### src/rtl/mips_pkg.sv
// Shared pipeline types and constants for the MIPS forwarding/hazard logic.
package mips_pkg;

    // Widest register address the history entries can hold.
    localparam int HIST_RD_W = 8;

    localparam int FWD_RF           = 0;
    localparam int FWD_EXMEM_LEGACY = 2;
    localparam int FWD_MEMWB_LEGACY = 1;

    typedef struct packed {
        logic                 v;
        logic                 we;
        logic                 ld;
        logic [HIST_RD_W-1:0] rd;
    } hist_entry_t;

    function automatic int fwd_sel_w(input int depth);
        return $clog2(depth + 1);
    endfunction

endpackage

### src/rtl/fwd_match.sv
// Priority encoder: finds the youngest history entry writing one source register.
module fwd_match
    import mips_pkg::*;
#(
    parameter int DEPTH = 2,
    localparam int IDX_W = fwd_sel_w(DEPTH)
) (
    input  hist_entry_t [DEPTH-1:0] i_hist,
    input  logic [HIST_RD_W-1:0]    i_src,
    output logic                    o_hit,
    output logic [IDX_W-1:0]        o_idx,
    output logic                    o_ld
);

    // Scan oldest to youngest so the lowest matching index is the one that sticks.
    always_comb begin
        o_hit = 1'b0;
        o_idx = '0;
        o_ld  = 1'b0;
        for (int k = DEPTH - 1; k >= 0; k--) begin
            if (i_hist[k].v && i_hist[k].we && (i_hist[k].rd != '0) &&
                (i_hist[k].rd == i_src)) begin
                o_hit = 1'b1;
                o_idx = IDX_W'(k);
                o_ld  = i_hist[k].ld;
            end
        end
    end

endmodule

### src/rtl/fwd_hazard_unit.sv
// EX-stage forwarding select and load-use stall generation over an age-ordered
// history of in-flight register writers, plus a saturating stall-cycle counter.
module fwd_hazard_unit
    import mips_pkg::*;
#(
    parameter int REG_AW     = 5,
    parameter int NUM_SRC    = 2,
    parameter int DEPTH      = 2,
    parameter int LOAD_LAT   = 1,
    parameter int LEGACY_ENC = 1,
    parameter int CNT_W      = 16,
    localparam int SEL_W     = fwd_sel_w(DEPTH)
) (
    input  logic                      clk,
    input  logic                      reset,
    input  logic                      ex_valid,
    input  logic [REG_AW-1:0]         ex_rd,
    input  logic                      ex_we,
    input  logic                      ex_is_load,
    input  logic [NUM_SRC*REG_AW-1:0] ex_src,
    input  logic                      flush,
    output logic [NUM_SRC*SEL_W-1:0]  fwd_sel,
    output logic                      stall,
    output logic [CNT_W-1:0]          stall_cnt
);

    if (DEPTH < 1 || DEPTH > 6) begin : g_bad_depth
        $error("fwd_hazard_unit: DEPTH must be in 1..6");
    end
    if (LOAD_LAT >= DEPTH) begin : g_bad_lat
        $error("fwd_hazard_unit: LOAD_LAT must be less than DEPTH");
    end
    if (LEGACY_ENC != 0 && DEPTH != 2) begin : g_bad_enc
        $error("fwd_hazard_unit: LEGACY_ENC=1 requires DEPTH=2");
    end
    if (REG_AW > HIST_RD_W) begin : g_bad_aw
        $error("fwd_hazard_unit: REG_AW exceeds history rd width");
    end

    hist_entry_t [DEPTH-1:0] r_hist;
    logic [CNT_W-1:0]        r_stall_cnt;
    hist_entry_t             w_new;
    logic                    w_push;
    logic [NUM_SRC-1:0]      w_ld_use;

    // stall is the only flow control: while high, upstream holds PC, IF/ID and
    // ID/EX, and the EX instruction is not recorded (a bubble enters EX/MEM).
    // flush wins over stall and also pushes a bubble.
    assign stall  = ex_valid && !flush && (|w_ld_use);
    assign w_push = ex_valid && !stall && !flush;

    always_comb begin
        w_new = '0;
        if (w_push) begin
            w_new.v  = 1'b1;
            w_new.we = ex_we;
            w_new.ld = ex_is_load;
            w_new.rd = HIST_RD_W'(ex_rd);
        end
    end

    always_ff @(posedge clk or negedge reset) begin
        if (!reset) begin
            r_hist <= '0;
        end else begin
            r_hist[0] <= w_new;
            for (int k = 1; k < DEPTH; k++) begin
                r_hist[k] <= r_hist[k-1];
            end
        end
    end

    always_ff @(posedge clk or negedge reset) begin
        if (!reset) begin
            r_stall_cnt <= '0;
        end else if (stall && (r_stall_cnt != '1)) begin
            r_stall_cnt <= r_stall_cnt + CNT_W'(1);
        end
    end

    assign stall_cnt = r_stall_cnt;

    for (genvar i = 0; i < NUM_SRC; i++) begin : g_src
        logic             w_hit;
        logic             w_ld;
        logic [SEL_W-1:0] w_idx;
        logic [SEL_W-1:0] w_sel;

        fwd_match #(
            .DEPTH (DEPTH)
        ) u_match (
            .i_hist (r_hist),
            .i_src  (HIST_RD_W'(ex_src[i*REG_AW +: REG_AW])),
            .o_hit  (w_hit),
            .o_idx  (w_idx),
            .o_ld   (w_ld)
        );

        always_comb begin
            w_sel = SEL_W'(FWD_RF);
            if (w_hit) begin
                if (LEGACY_ENC != 0) begin
                    w_sel = (w_idx == '0) ? SEL_W'(FWD_EXMEM_LEGACY) : SEL_W'(FWD_MEMWB_LEGACY);
                end else begin
                    w_sel = w_idx + SEL_W'(1);
                end
            end
        end

        // A load is still unavailable while it sits below entry LOAD_LAT.
        assign w_ld_use[i] = w_hit && w_ld && (int'(w_idx) < LOAD_LAT);
        assign fwd_sel[i*SEL_W +: SEL_W] = w_sel;
    end

endmodule

### config.mk
export PLATFORM = asap7
export DESIGN_NAME = fwd_hazard_unit
export DESIGN_NICKNAME = d
export VERILOG_FILES = /design/src/rtl/mips_pkg.sv /design/src/rtl/fwd_match.sv /design/src/rtl/fwd_hazard_unit.sv
export SDC_FILE = /design/constraint.sdc
export NUM_CORES = 1
export LEC_CHECK = 0
export BUFFER_PORTS_ARGS = -buffer_cell BUFx4_ASAP7_75t_R
export CORE_AREA = 1 1 9.2 9.4
export CORNER = TC
export DETAILED_ROUTE_END_ITERATION = 12
export DIE_AREA = 0 0 10.2 10.4
export SKIP_LAST_GASP = 1
export SYNTH_ARGS = -nofsm -noshare
export SYNTH_HDL_FRONTEND = slang
export SYNTH_SLANG_ARGS = --single-unit
### constraint.sdc
# times in ps, capacitances in fF
create_clock -name clk -period 880 [get_ports clk]
set_input_delay 176 -clock clk [delete_from_list [all_inputs] [get_ports clk]]
set_output_delay 176 -clock clk [all_outputs]
set_load 5 [all_outputs]
==> summary.md, run 1 <==
| Metric | Value |
|---|---|
| Non-Filler Instances | 298 |
| Slew HR | 75.6% |
| P_leak | 26.8 nW |
| Worst Hold Depth | 1 |
| Filler cell count | 382 |
| Residual DRC count | 0 |
| WL M4 | 34 µm |
| CTS Sinks | 31 |
| Cell variety after synth | 32 |
| Critical Path Start Type | input port |
| Crit end category | primary output |
| Placed Cells | 290 |
| Fin nets | 258 |
| WL M2 | 161 µm |
| Average size of a mapped cell | 0.163 µm² |
| Worst setup margin | 332 ps |
| Longest Clk Path Bufs | 2 |
| M3 wire length | 213 µm |
| Status | finished, final reports clean |
| DP Wirelength | 357 µm |
| Worst Setup Path Type | in -> out |
| Synth warn | 1 |
| Reg-to-reg startpoint | stall_cnt[2] |
| Vias in the first global route | 1655 |
| Pin count of the biggest net entering global routing | 32 |
| Pwr dens | 1970 nW/µm² |
| Post-synth ARST share | 100% |
| Seq/Total Area, Yosys | 44.8% |
| Worst-margin pin slew | 78.2 ps |
| Fin crit share | 62.3% |
| Final Hold Fails | 0 |
| CP Cell Sequence | BUFx4 -> XOR2x2 -> AND5x2 -> OA21x2 -> AND2x2 -> BUFx4 |
| CP Max Fanout | 9 |
| Postcts setup bufs | 0 |
| Site Rows | 30 |
| Worst EP arrival | 372 ps |
| Via/cell ratio | 5.50 |
| H-tree depth | 2 |
| Post-layout util | 51.5% |
| Fin Setup TNS | 0 ps |
| Hold Worst Slack | 47.7 ps |
| Final setup fails | 0 |
| Resized cells post-CTS | 0 |
| Hold Crit Class | reg -> reg |
| Final Max Slew Viols | 0 |
| First-pass GRT wire length | 726 µm |
| Syn Inst Count | 161 |
| Post-route design area | 34.0 µm² |
| Worst path most repeated cell | BUFx4 |
| Hold Crit Start | r_hist[10] |
| Grt ovf | 0 |
| Share of cells above drive strength 1 | 42.9% |
| DRT Pass-1 Iters | 3 |
| CTS tree | built |
| #FFs+latches synth | 31 |
| IR drop worst, VDD | 580 µV |
| Placed inst area | 33.2 µm² |
| Setup WS pre-CTS | 332 ps |
| Clock Pin Slew Worst Setup and Hold Paths | 31 ps |
| CP max stage delay | 44 ps |
| CP Launch Point | ex_src[9] |
| Chip height | 10.4 µm |
| Path depth of the worst reg2reg path | 5 |
| Top Ports | 42 |
| Port-buffer cells | 41 |
| Clock period minus worst slack | 548 ps |
| Avg WL per Cell | 1.47 µm |
| Clk_skew | 4.62 ps |
| CP Data Required Time | 704 ps |
| Hold buffers post-CTS | 0 |
| Die X | 10.2 µm |
| Core area | 66.0 µm² |
| Synthesized area | 26.2 µm² |
| CP max stage cell | AND5x2 |
| Placer Congestion | 0.526 |
| Maximum clock rate | 1820 MHz |
| Max-Cap Viols | 0 |
| Remaining antenna violation count | 0 |
| Root buffer cell | BUFx2 |
| Via Count | 1640 |
| Tot Pwr | 0.0669 mW |
| P&R area growth vs syn | 29.6% |
| Initial Utilization | 39.7% |
| Drt initial violations | 23 |
| RSZ-0062 raised after global routing | false |
| Clk Latency, worst-skew pair | 51 ps |
| All-Layer GR Usage | 5.52% |
| Die ar. | 106 µm² |
| Antenna Cells | 0 |
| Most used DFF post-synth | DFFASRHQNx1 |
| DRT Wirelength | 439 µm |
| CTS Buf Count | 5 |
-- Yosys cell counts, drive strengths merged, types with 2 or more instances --
master	n	area, µm²
INV	28	1.22
OR2	3	0.292
OA211	2	0.233
OR4	7	0.758
OA21	2	0.204
NOR2	5	0.496
XOR2	20	3.21
AND3	4	0.365
AND2	11	1.43
BUF	2	0.292
NAND2	5	0.437
AND5	3	0.700
AND4	5	0.510
OR3	7	0.612
DFFASRHQN	31	11.8
OR5	4	0.496
AOI211	2	0.350
XNOR2	12	2.01
AO21	3	0.262
-- where the power goes --
part           leakage [nW]  switching [mW]  internal, mW
combinational          21.1         0.00435       0.00607
sequential             4.73        0.000904        0.0263
clock                 0.964          0.0145        0.0148
-- layout by cell type, fill, tap and decap left out, types with 2 or more instances in the layout --
cell / count
AND5x2: 2
TIEHIx1: 31
INVx1: 28
OA21x2: 2
OR4x1: 4
DFFASRHQNx1: 31
OR2x2: 2
AND2x4: 8
XOR2x2: 20
AO21x1: 3
XNOR2x1: 6
AOI211x1: 2
AND2x2: 3
OA211x2: 2
OR3x1: 7
NAND2x1: 5
AND4x1: 5
OR5x2: 2
NOR2x1: 4
XNOR2x2: 6
OR5x1: 2
AND3x1: 3
BUFx4: 41
BUFx2: 5
OR4x2: 3
-- per-layer routing --
layer  track usage, %  part of all wire, %  vias to the layer above
M6                  0                    0                        0
M7                  0                    0                        -
M1                  -                    -                      634
M2               11.8                   37                      909
M5               3.18                  7.1                        0
M4               2.24                  7.7                       28
M3               10.2                   49                       69
-- path summary, 6_finish.rpt --
check	end	slack, ps
setup / recovery	stall	332
hold / removal	r_hist[21]	48
setup reg to reg	stall_cnt[14]	572
hold reg to reg	r_hist[21]	48
max in group asynchronous	r_hist[11]	720
min in group asynchronous	stall_cnt[3]	132
-- state kept, by name (all words and copies together) (netlist names) --
name and flops:
r_hist 15, stall_cnt 16
-- cell families after synthesis --
| family | synth area share, % |
|---|---|
| flip-flops | 44.8 |
| buffers and inverters | 5.78 |
| XOR/XNOR | 19.9 |
| AO/OA/AOI/OAI | 4.89 |
| AND/OR/NAND/NOR | 24.5 |
| other | 0.167 |
-- layout make-up --
cell class                      count  area [µm²]  area share (%)
Timing Repair Buffer               41        4.18            12.3
Sequential cell                    31        11.8            34.6
Tap cell                           60        1.75            5.15
Clock buffer                        7       0.744            2.19
Multi-Input combinational cell     99        12.9            38.0
Clock inverter                      1      0.0729           0.214
Tie cell                           31        1.36            3.99
Inverter                           28        1.22            3.60
-- worst max-delay path, delay by kind of cell --
kind	cells	cell delay, ps
xor+xnor	1	34
compound gates	1	40
buf+inv	2	52
simple gates	2	69
(Power assumes the default switching activity.)
==> run 2, diff against run 1 <==
- clock period: 880 -> 520 ps (I/O delays scaled with it)
==> summary.md, run 2 (synthesized netlist as in run 1, its figures left out) <==
| Metric | Value |
|---|---|
| Hold buffers post-CTS | 0 (unchanged) |
| Pwr dens | 3340 nW/µm² (was 1970 nW/µm²) |
| Via Count | 1624 (was 1640) |
| Clock Pin Slew Worst Setup and Hold Paths | 31 ps (about the same) |
| P_leak | 26.8 nW (unchanged) |
| Clock period minus worst slack | 418 ps |
| Initial Utilization | 39.7% (unchanged) |
| P&R area growth vs syn | 29.6% (unchanged) |
| Maximum clock rate | 2390 MHz |
| CTS Sinks | 31 (unchanged) |
| Share of cells above drive strength 1 | 42.9% (unchanged) |
| Residual DRC count | 0 (unchanged) |
| Resized cells post-CTS | 0 (unchanged) |
| Fin crit share | 80.4% |
| Max-Cap Viols | 0 (unchanged) |
| Slew HR | 76.4% (was 75.6%) |
| Critical Path Start Type | flip-flop (was input port) |
| Clk Latency, worst-skew pair | 51 ps (about the same) |
| Drt initial violations | 28 (was 23) |
| DRT Wirelength | 438 µm (was 439 µm) |
| Postcts setup bufs | 0 (unchanged) |
| Most frequent cells in the layout | BUFx4, DFFASRHQNx1, TIEHIx1, INVx1, XOR2x2 (unchanged) |
| Worst Setup Path Type | reg -> out (was in -> out) |
| Grt ovf | 0 (unchanged) |
| Top Ports | 42 (unchanged) |
| Die ar. | 106 µm² (unchanged) |
| Fin nets | 258 (unchanged) |
| Chip height | 10.4 µm (unchanged) |
| Reg power frac | 40.6% (was 40.7%) |
| Via/cell ratio | 5.45 (was 5.50) |
| Antenna Cells | 0 (unchanged) |
| Final setup fails | 0 (unchanged) |
| Pin count of the biggest net entering global routing | 32 (unchanged) |
| CP Max Fanout | 9 (unchanged) |
| Combinational share of power | 15.5% (was 15.6%) |
| RSZ-0062 raised after global routing | false (unchanged) |
| Worst-margin pin slew | 75.5 ps (was 78.2 ps) |
| Final Max Slew Viols | 0 (unchanged) |
| Max reg flops | 16 (unchanged) |
| Hold Crit Class | reg -> reg (unchanged) |
| IR drop worst, VDD | 806 µV (was 580 µV) |
| Final Hold Fails | 0 (unchanged) |
| All-Layer GR Usage | 5.56% (was 5.52%) |
| Die X | 10.2 µm (unchanged) |
| Root buffer cell | BUFx2 (unchanged) |
| Vias in the first global route | 1684 (was 1655) |
| DRT Pass-1 Iters | 4 (was 3) |
| Status | finished, final reports clean (unchanged) |
| Longest Clk Path Bufs | 2 (unchanged) |
| Crit end category | primary output (unchanged) |
| Post-layout util | 51.5% (unchanged) |
| Sw frac | 29.7% (was 29.5%) |
| Tot Pwr | 0.113 mW (was 0.0669 mW) |
| DP Wirelength | 359 µm (was 357 µm) |
| CTS tree | built (unchanged) |
| Internal Pwr Total | 0.0798 mW (was 0.0472 mW) |
| Placer Congestion | 0.526 (about the same) |
| CP Data Required Time | 416 ps (was 704 ps) |
| NetSw | 0.0337 mW (was 0.0197 mW) |
| Most common cell after layout, fill and taps aside | BUFx4 (unchanged) |
| Remaining antenna violation count | 0 (unchanged) |
| Core area | 66.0 µm² (unchanged) |
| Fin Setup TNS | 0 ps (unchanged) |
| Site Rows | 30 (unchanged) |
| Worst EP arrival | 314 ps (was 372 ps) |
| Port-buffer cells | 41 (unchanged) |
| First-pass GRT wire length | 736 µm (was 726 µm) |
| H-tree depth | 2 (unchanged) |
| CTS Buf Count | 5 (unchanged) |
| Avg WL per Cell | 1.47 µm (about the same) |
| Clk_skew | 4.25 ps (was 4.62 ps) |
| Clk pwr share | 43.9% (was 43.7%) |
[run 2: cell counts in the layout (fill, tap and decap cells not counted)]
Identical to the previous run, type by type.
[run 2: power groups by stage]
stage          combinational, mW  clock, mW  sequential (mW)
2_1_floorplan             0.0113          0           0.0473
4_1_cts                   0.0177     0.0505           0.0461
5_1_grt                   0.0186     0.0527           0.0462
3_3_place_gp              0.0176          0           0.0476
6_report                  0.0176     0.0498           0.0461
3_5_place_dp              0.0177          0           0.0476
[run 2: layout make-up]
type	instances	area [µm²]
clock buffers	7	0.744
fillers	367	32.0
clock inverters	1	0.0729
well taps	60	1.75
multi-input cells	99	12.9
tie cells	31	1.36
repair buffers	41	4.18
flip-flops and latches	31	11.8
inverters	28	1.22
[run 2: layer usage]
metal	wire, µm	vias to the layer above	global-route usage (%)	part of all wire (%)
M7	0	-	0	0
M6	0	0	0	0
M5	31	0	3.21	7.1
M4	33	28	2.16	7.5
M3	213	70	10.2	49
M2	160	892	12.1	37
M1	-	634	-	-
[run 2: final timing paths]
path / startpoint / to / slack [ps] / depth (start not counted)
worst min register to register: r_hist[10] / r_hist[21] / 48 / 1
min in group asynchronous: reset / stall_cnt[3] / 61 / 1
worst min-delay path: r_hist[10] / r_hist[21] / 48 / 1
max in group asynchronous: reset / stall_cnt[15] / 434 / 1
worst max-delay path: r_hist[0] / stall / 102 / 5
worst max register to register: stall_cnt[2] / stall_cnt[14] / 210 / 5
[run 2: critical path: stages (launching register included)]
cell and delay (ps):
DFFASRHQNx1 80, XOR2x2 44, AND5x2 44, OA21x2 40, AND2x2 25, BUFx4 28
[run 2: stage by stage]
stage / hold slack [ps] / area [µm²] / cells / setup slack [ps]
2_1_floorplan: 52.0 / 27.5 / 191 / 163
3_3_place_gp: 53.2 / 33.2 / 290 / 117
3_5_place_dp: 53.6 / 33.2 / 290 / 116
4_1_cts: 49.3 / 34.0 / 298 / 100
5_1_grt: 50.6 / 34.0 / 298 / 88.0
6_report: 47.6 / 34.0 / 298 / 102
==> run 3, diff against run 2 <==
- clock period: 520 -> 430 ps (I/O delays scaled with it)
==> summary.md, run 3 (synthesized netlist as in run 1, its figures left out) <==
| Metric | Value |
|---|---|
| Clock period minus worst slack | 400 ps |
| Clk_skew | 4.80 ps (was 4.25 ps) |
| Root buffer cell | BUFx2 (unchanged) |
| Reg area | 11.8 µm² (unchanged) |
| Clk Latency, worst-skew pair | 51 ps (about the same) |
| Hold Worst Slack | 43.5 ps (was 47.6 ps) |
| IR drop worst, VDD | 1170 µV (was 806 µV) |
| Vias in the first global route | 1686 (was 1684) |
| DP Wirelength | 356 µm (was 359 µm) |
| Slew HR | 75.9% (was 76.4%) |
| First-pass GRT wire length | 735 µm (was 736 µm) |
| CP Max Fanout | 9 (unchanged) |
| Worst Setup Path Type | reg -> out (unchanged) |
| Critical Path Start Type | flip-flop (unchanged) |
| Placer Congestion | 0.526 (about the same) |
| Maximum clock rate | 2500 MHz |
| Post-layout util | 51.5% (unchanged) |
| DRT Pass-1 Iters | 3 (was 4) |
| Area of the multi-input gates | 12.9 µm² (unchanged) |
| Initial Utilization | 39.7% (unchanged) |
| P&R area growth vs syn | 29.6% (unchanged) |
| Worst setup margin | 30.0 ps (was 102 ps) |
| Core area | 66.0 µm² (unchanged) |
| Avg WL per Cell | 1.47 µm (about the same) |
| DRT Wirelength | 439 µm (was 438 µm) |
| Max reg flops | 16 (unchanged) |
| Share of cells above drive strength 1 | 42.9% (unchanged) |
| Site Rows | 30 (unchanged) |
| Max-Cap Viols | 0 (unchanged) |
| Via Count | 1660 (was 1624) |
| Residual DRC count | 0 (unchanged) |
| RSZ-0062 raised after global routing | false (unchanged) |
| Most common cell after layout, fill and taps aside | BUFx4 (unchanged) |
| Path depth of the worst reg2reg path | 5 (unchanged) |
| Remaining antenna violation count | 0 (unchanged) |
| Postcts setup bufs | 0 (unchanged) |
| Top Ports | 42 (unchanged) |
| Chip height | 10.4 µm (unchanged) |
| Resized cells post-CTS | 0 (unchanged) |
| Worst EP arrival | 314 ps (about the same) |
| Status | finished, final reports clean (unchanged) |
| Die ar. | 106 µm² (unchanged) |
| H-tree depth | 2 (unchanged) |
| Clock Pin Slew Worst Setup and Hold Paths | 31 ps (about the same) |
| Crit end category | primary output (unchanged) |
| Longest Clk Path Bufs | 2 (unchanged) |
| All-Layer GR Usage | 5.54% (was 5.56%) |
| Hold buffers post-CTS | 0 (unchanged) |
| Via/cell ratio | 5.57 (was 5.45) |
| Pin count of the biggest net entering global routing | 32 (unchanged) |
| Most frequent cells in the layout | BUFx4, DFFASRHQNx1, TIEHIx1, INVx1, XOR2x2 (unchanged) |
| Die X | 10.2 µm (unchanged) |
| Fin Setup TNS | 0 ps (unchanged) |
| CP Data Required Time | 344 ps (was 416 ps) |
| P_leak | 26.8 nW (unchanged) |
| CTS Sinks | 31 (unchanged) |
| Drt initial violations | 56 (was 28) |
| Tot Pwr | 0.138 mW (was 0.113 mW) |
| Final Max Slew Viols | 0 (unchanged) |
| Worst-margin pin slew | 77.2 ps (was 75.5 ps) |
| CTS tree | built (unchanged) |
| Grt ovf | 0 (unchanged) |
| Final Hold Fails | 0 (unchanged) |
| Port-buffer cells | 41 (unchanged) |
| Setup WS pre-CTS | 61.8 ps (was 116 ps) |
| Fin nets | 258 (unchanged) |
| Fin crit share | 93.0% |
| Antenna Cells | 0 (unchanged) |
| RR Endpoint | stall_cnt[14] (unchanged) |
| Flop2flop setup slack | 122 ps (was 210 ps) |
| Reg-to-reg startpoint | stall_cnt[2] (unchanged) |
| Hold Crit Class | in -> async (was reg -> reg) |
| Pwr dens | 4040 nW/µm² (was 3340 nW/µm²) |
| Final setup fails | 0 (unchanged) |
| Filler cell count | 378 (was 367) |
| CTS Buf Count | 5 (unchanged) |
## run 3: cell counts in the layout (fill, tap and decap cells not counted)
No cell type changed its count.
## run 3: report_power, final
group | switching (mW) | internal [mW] | leakage, nW
registers | 0.00186 | 0.0538 | 4.73
clock network | 0.0302 | 0.0302 | 0.964
logic | 0.00889 | 0.0124 | 21.1
## run 3: how the worst max path moves through the flow
stage,startpoint,end,slack [ps],cells past startpoint
4_1_cts,r_hist[1],stall,29,5
3_5_place_dp,ex_src[9],stall,62,6
3_3_place_gp,ex_src[9],stall,63,6
6_report,r_hist[0],stall,30,5
5_1_grt,r_hist[1],stall,17,5
2_1_floorplan,ex_src[5],stall,109,5
## run 3: through the flow
stage	instance area (µm²)	instances
after global placement	33.2	290
final	34.0	298
after floorplan	27.5	191
after CTS	34.0	298
after detailed placement	33.2	290
after global routing	34.0	298
## run 3: layout make-up
class	instances	share of cell area [%]
inverters	28	3.60
clock buffers	7	2.19
multi-input cells	99	38.0
clock inverters	1	0.214
flip-flops and latches	31	34.6
well taps	60	5.15
repair buffers	41	12.3
tie cells	31	3.99
## run 3: routing by layer
metal	track usage, %	routed length, µm
M2	11.9	159
M3	10.4	210
M4	2.12	40
M5	3.02	29
M6	0	0
M7	0	0
## run 3: critical path, stage by stage, from the launching register on
cell	delay, ps
DFFASRHQNx1	80
XOR2x2	44
AND5x2	44
OA21x2	40
AND2x2	25
BUFx4	28
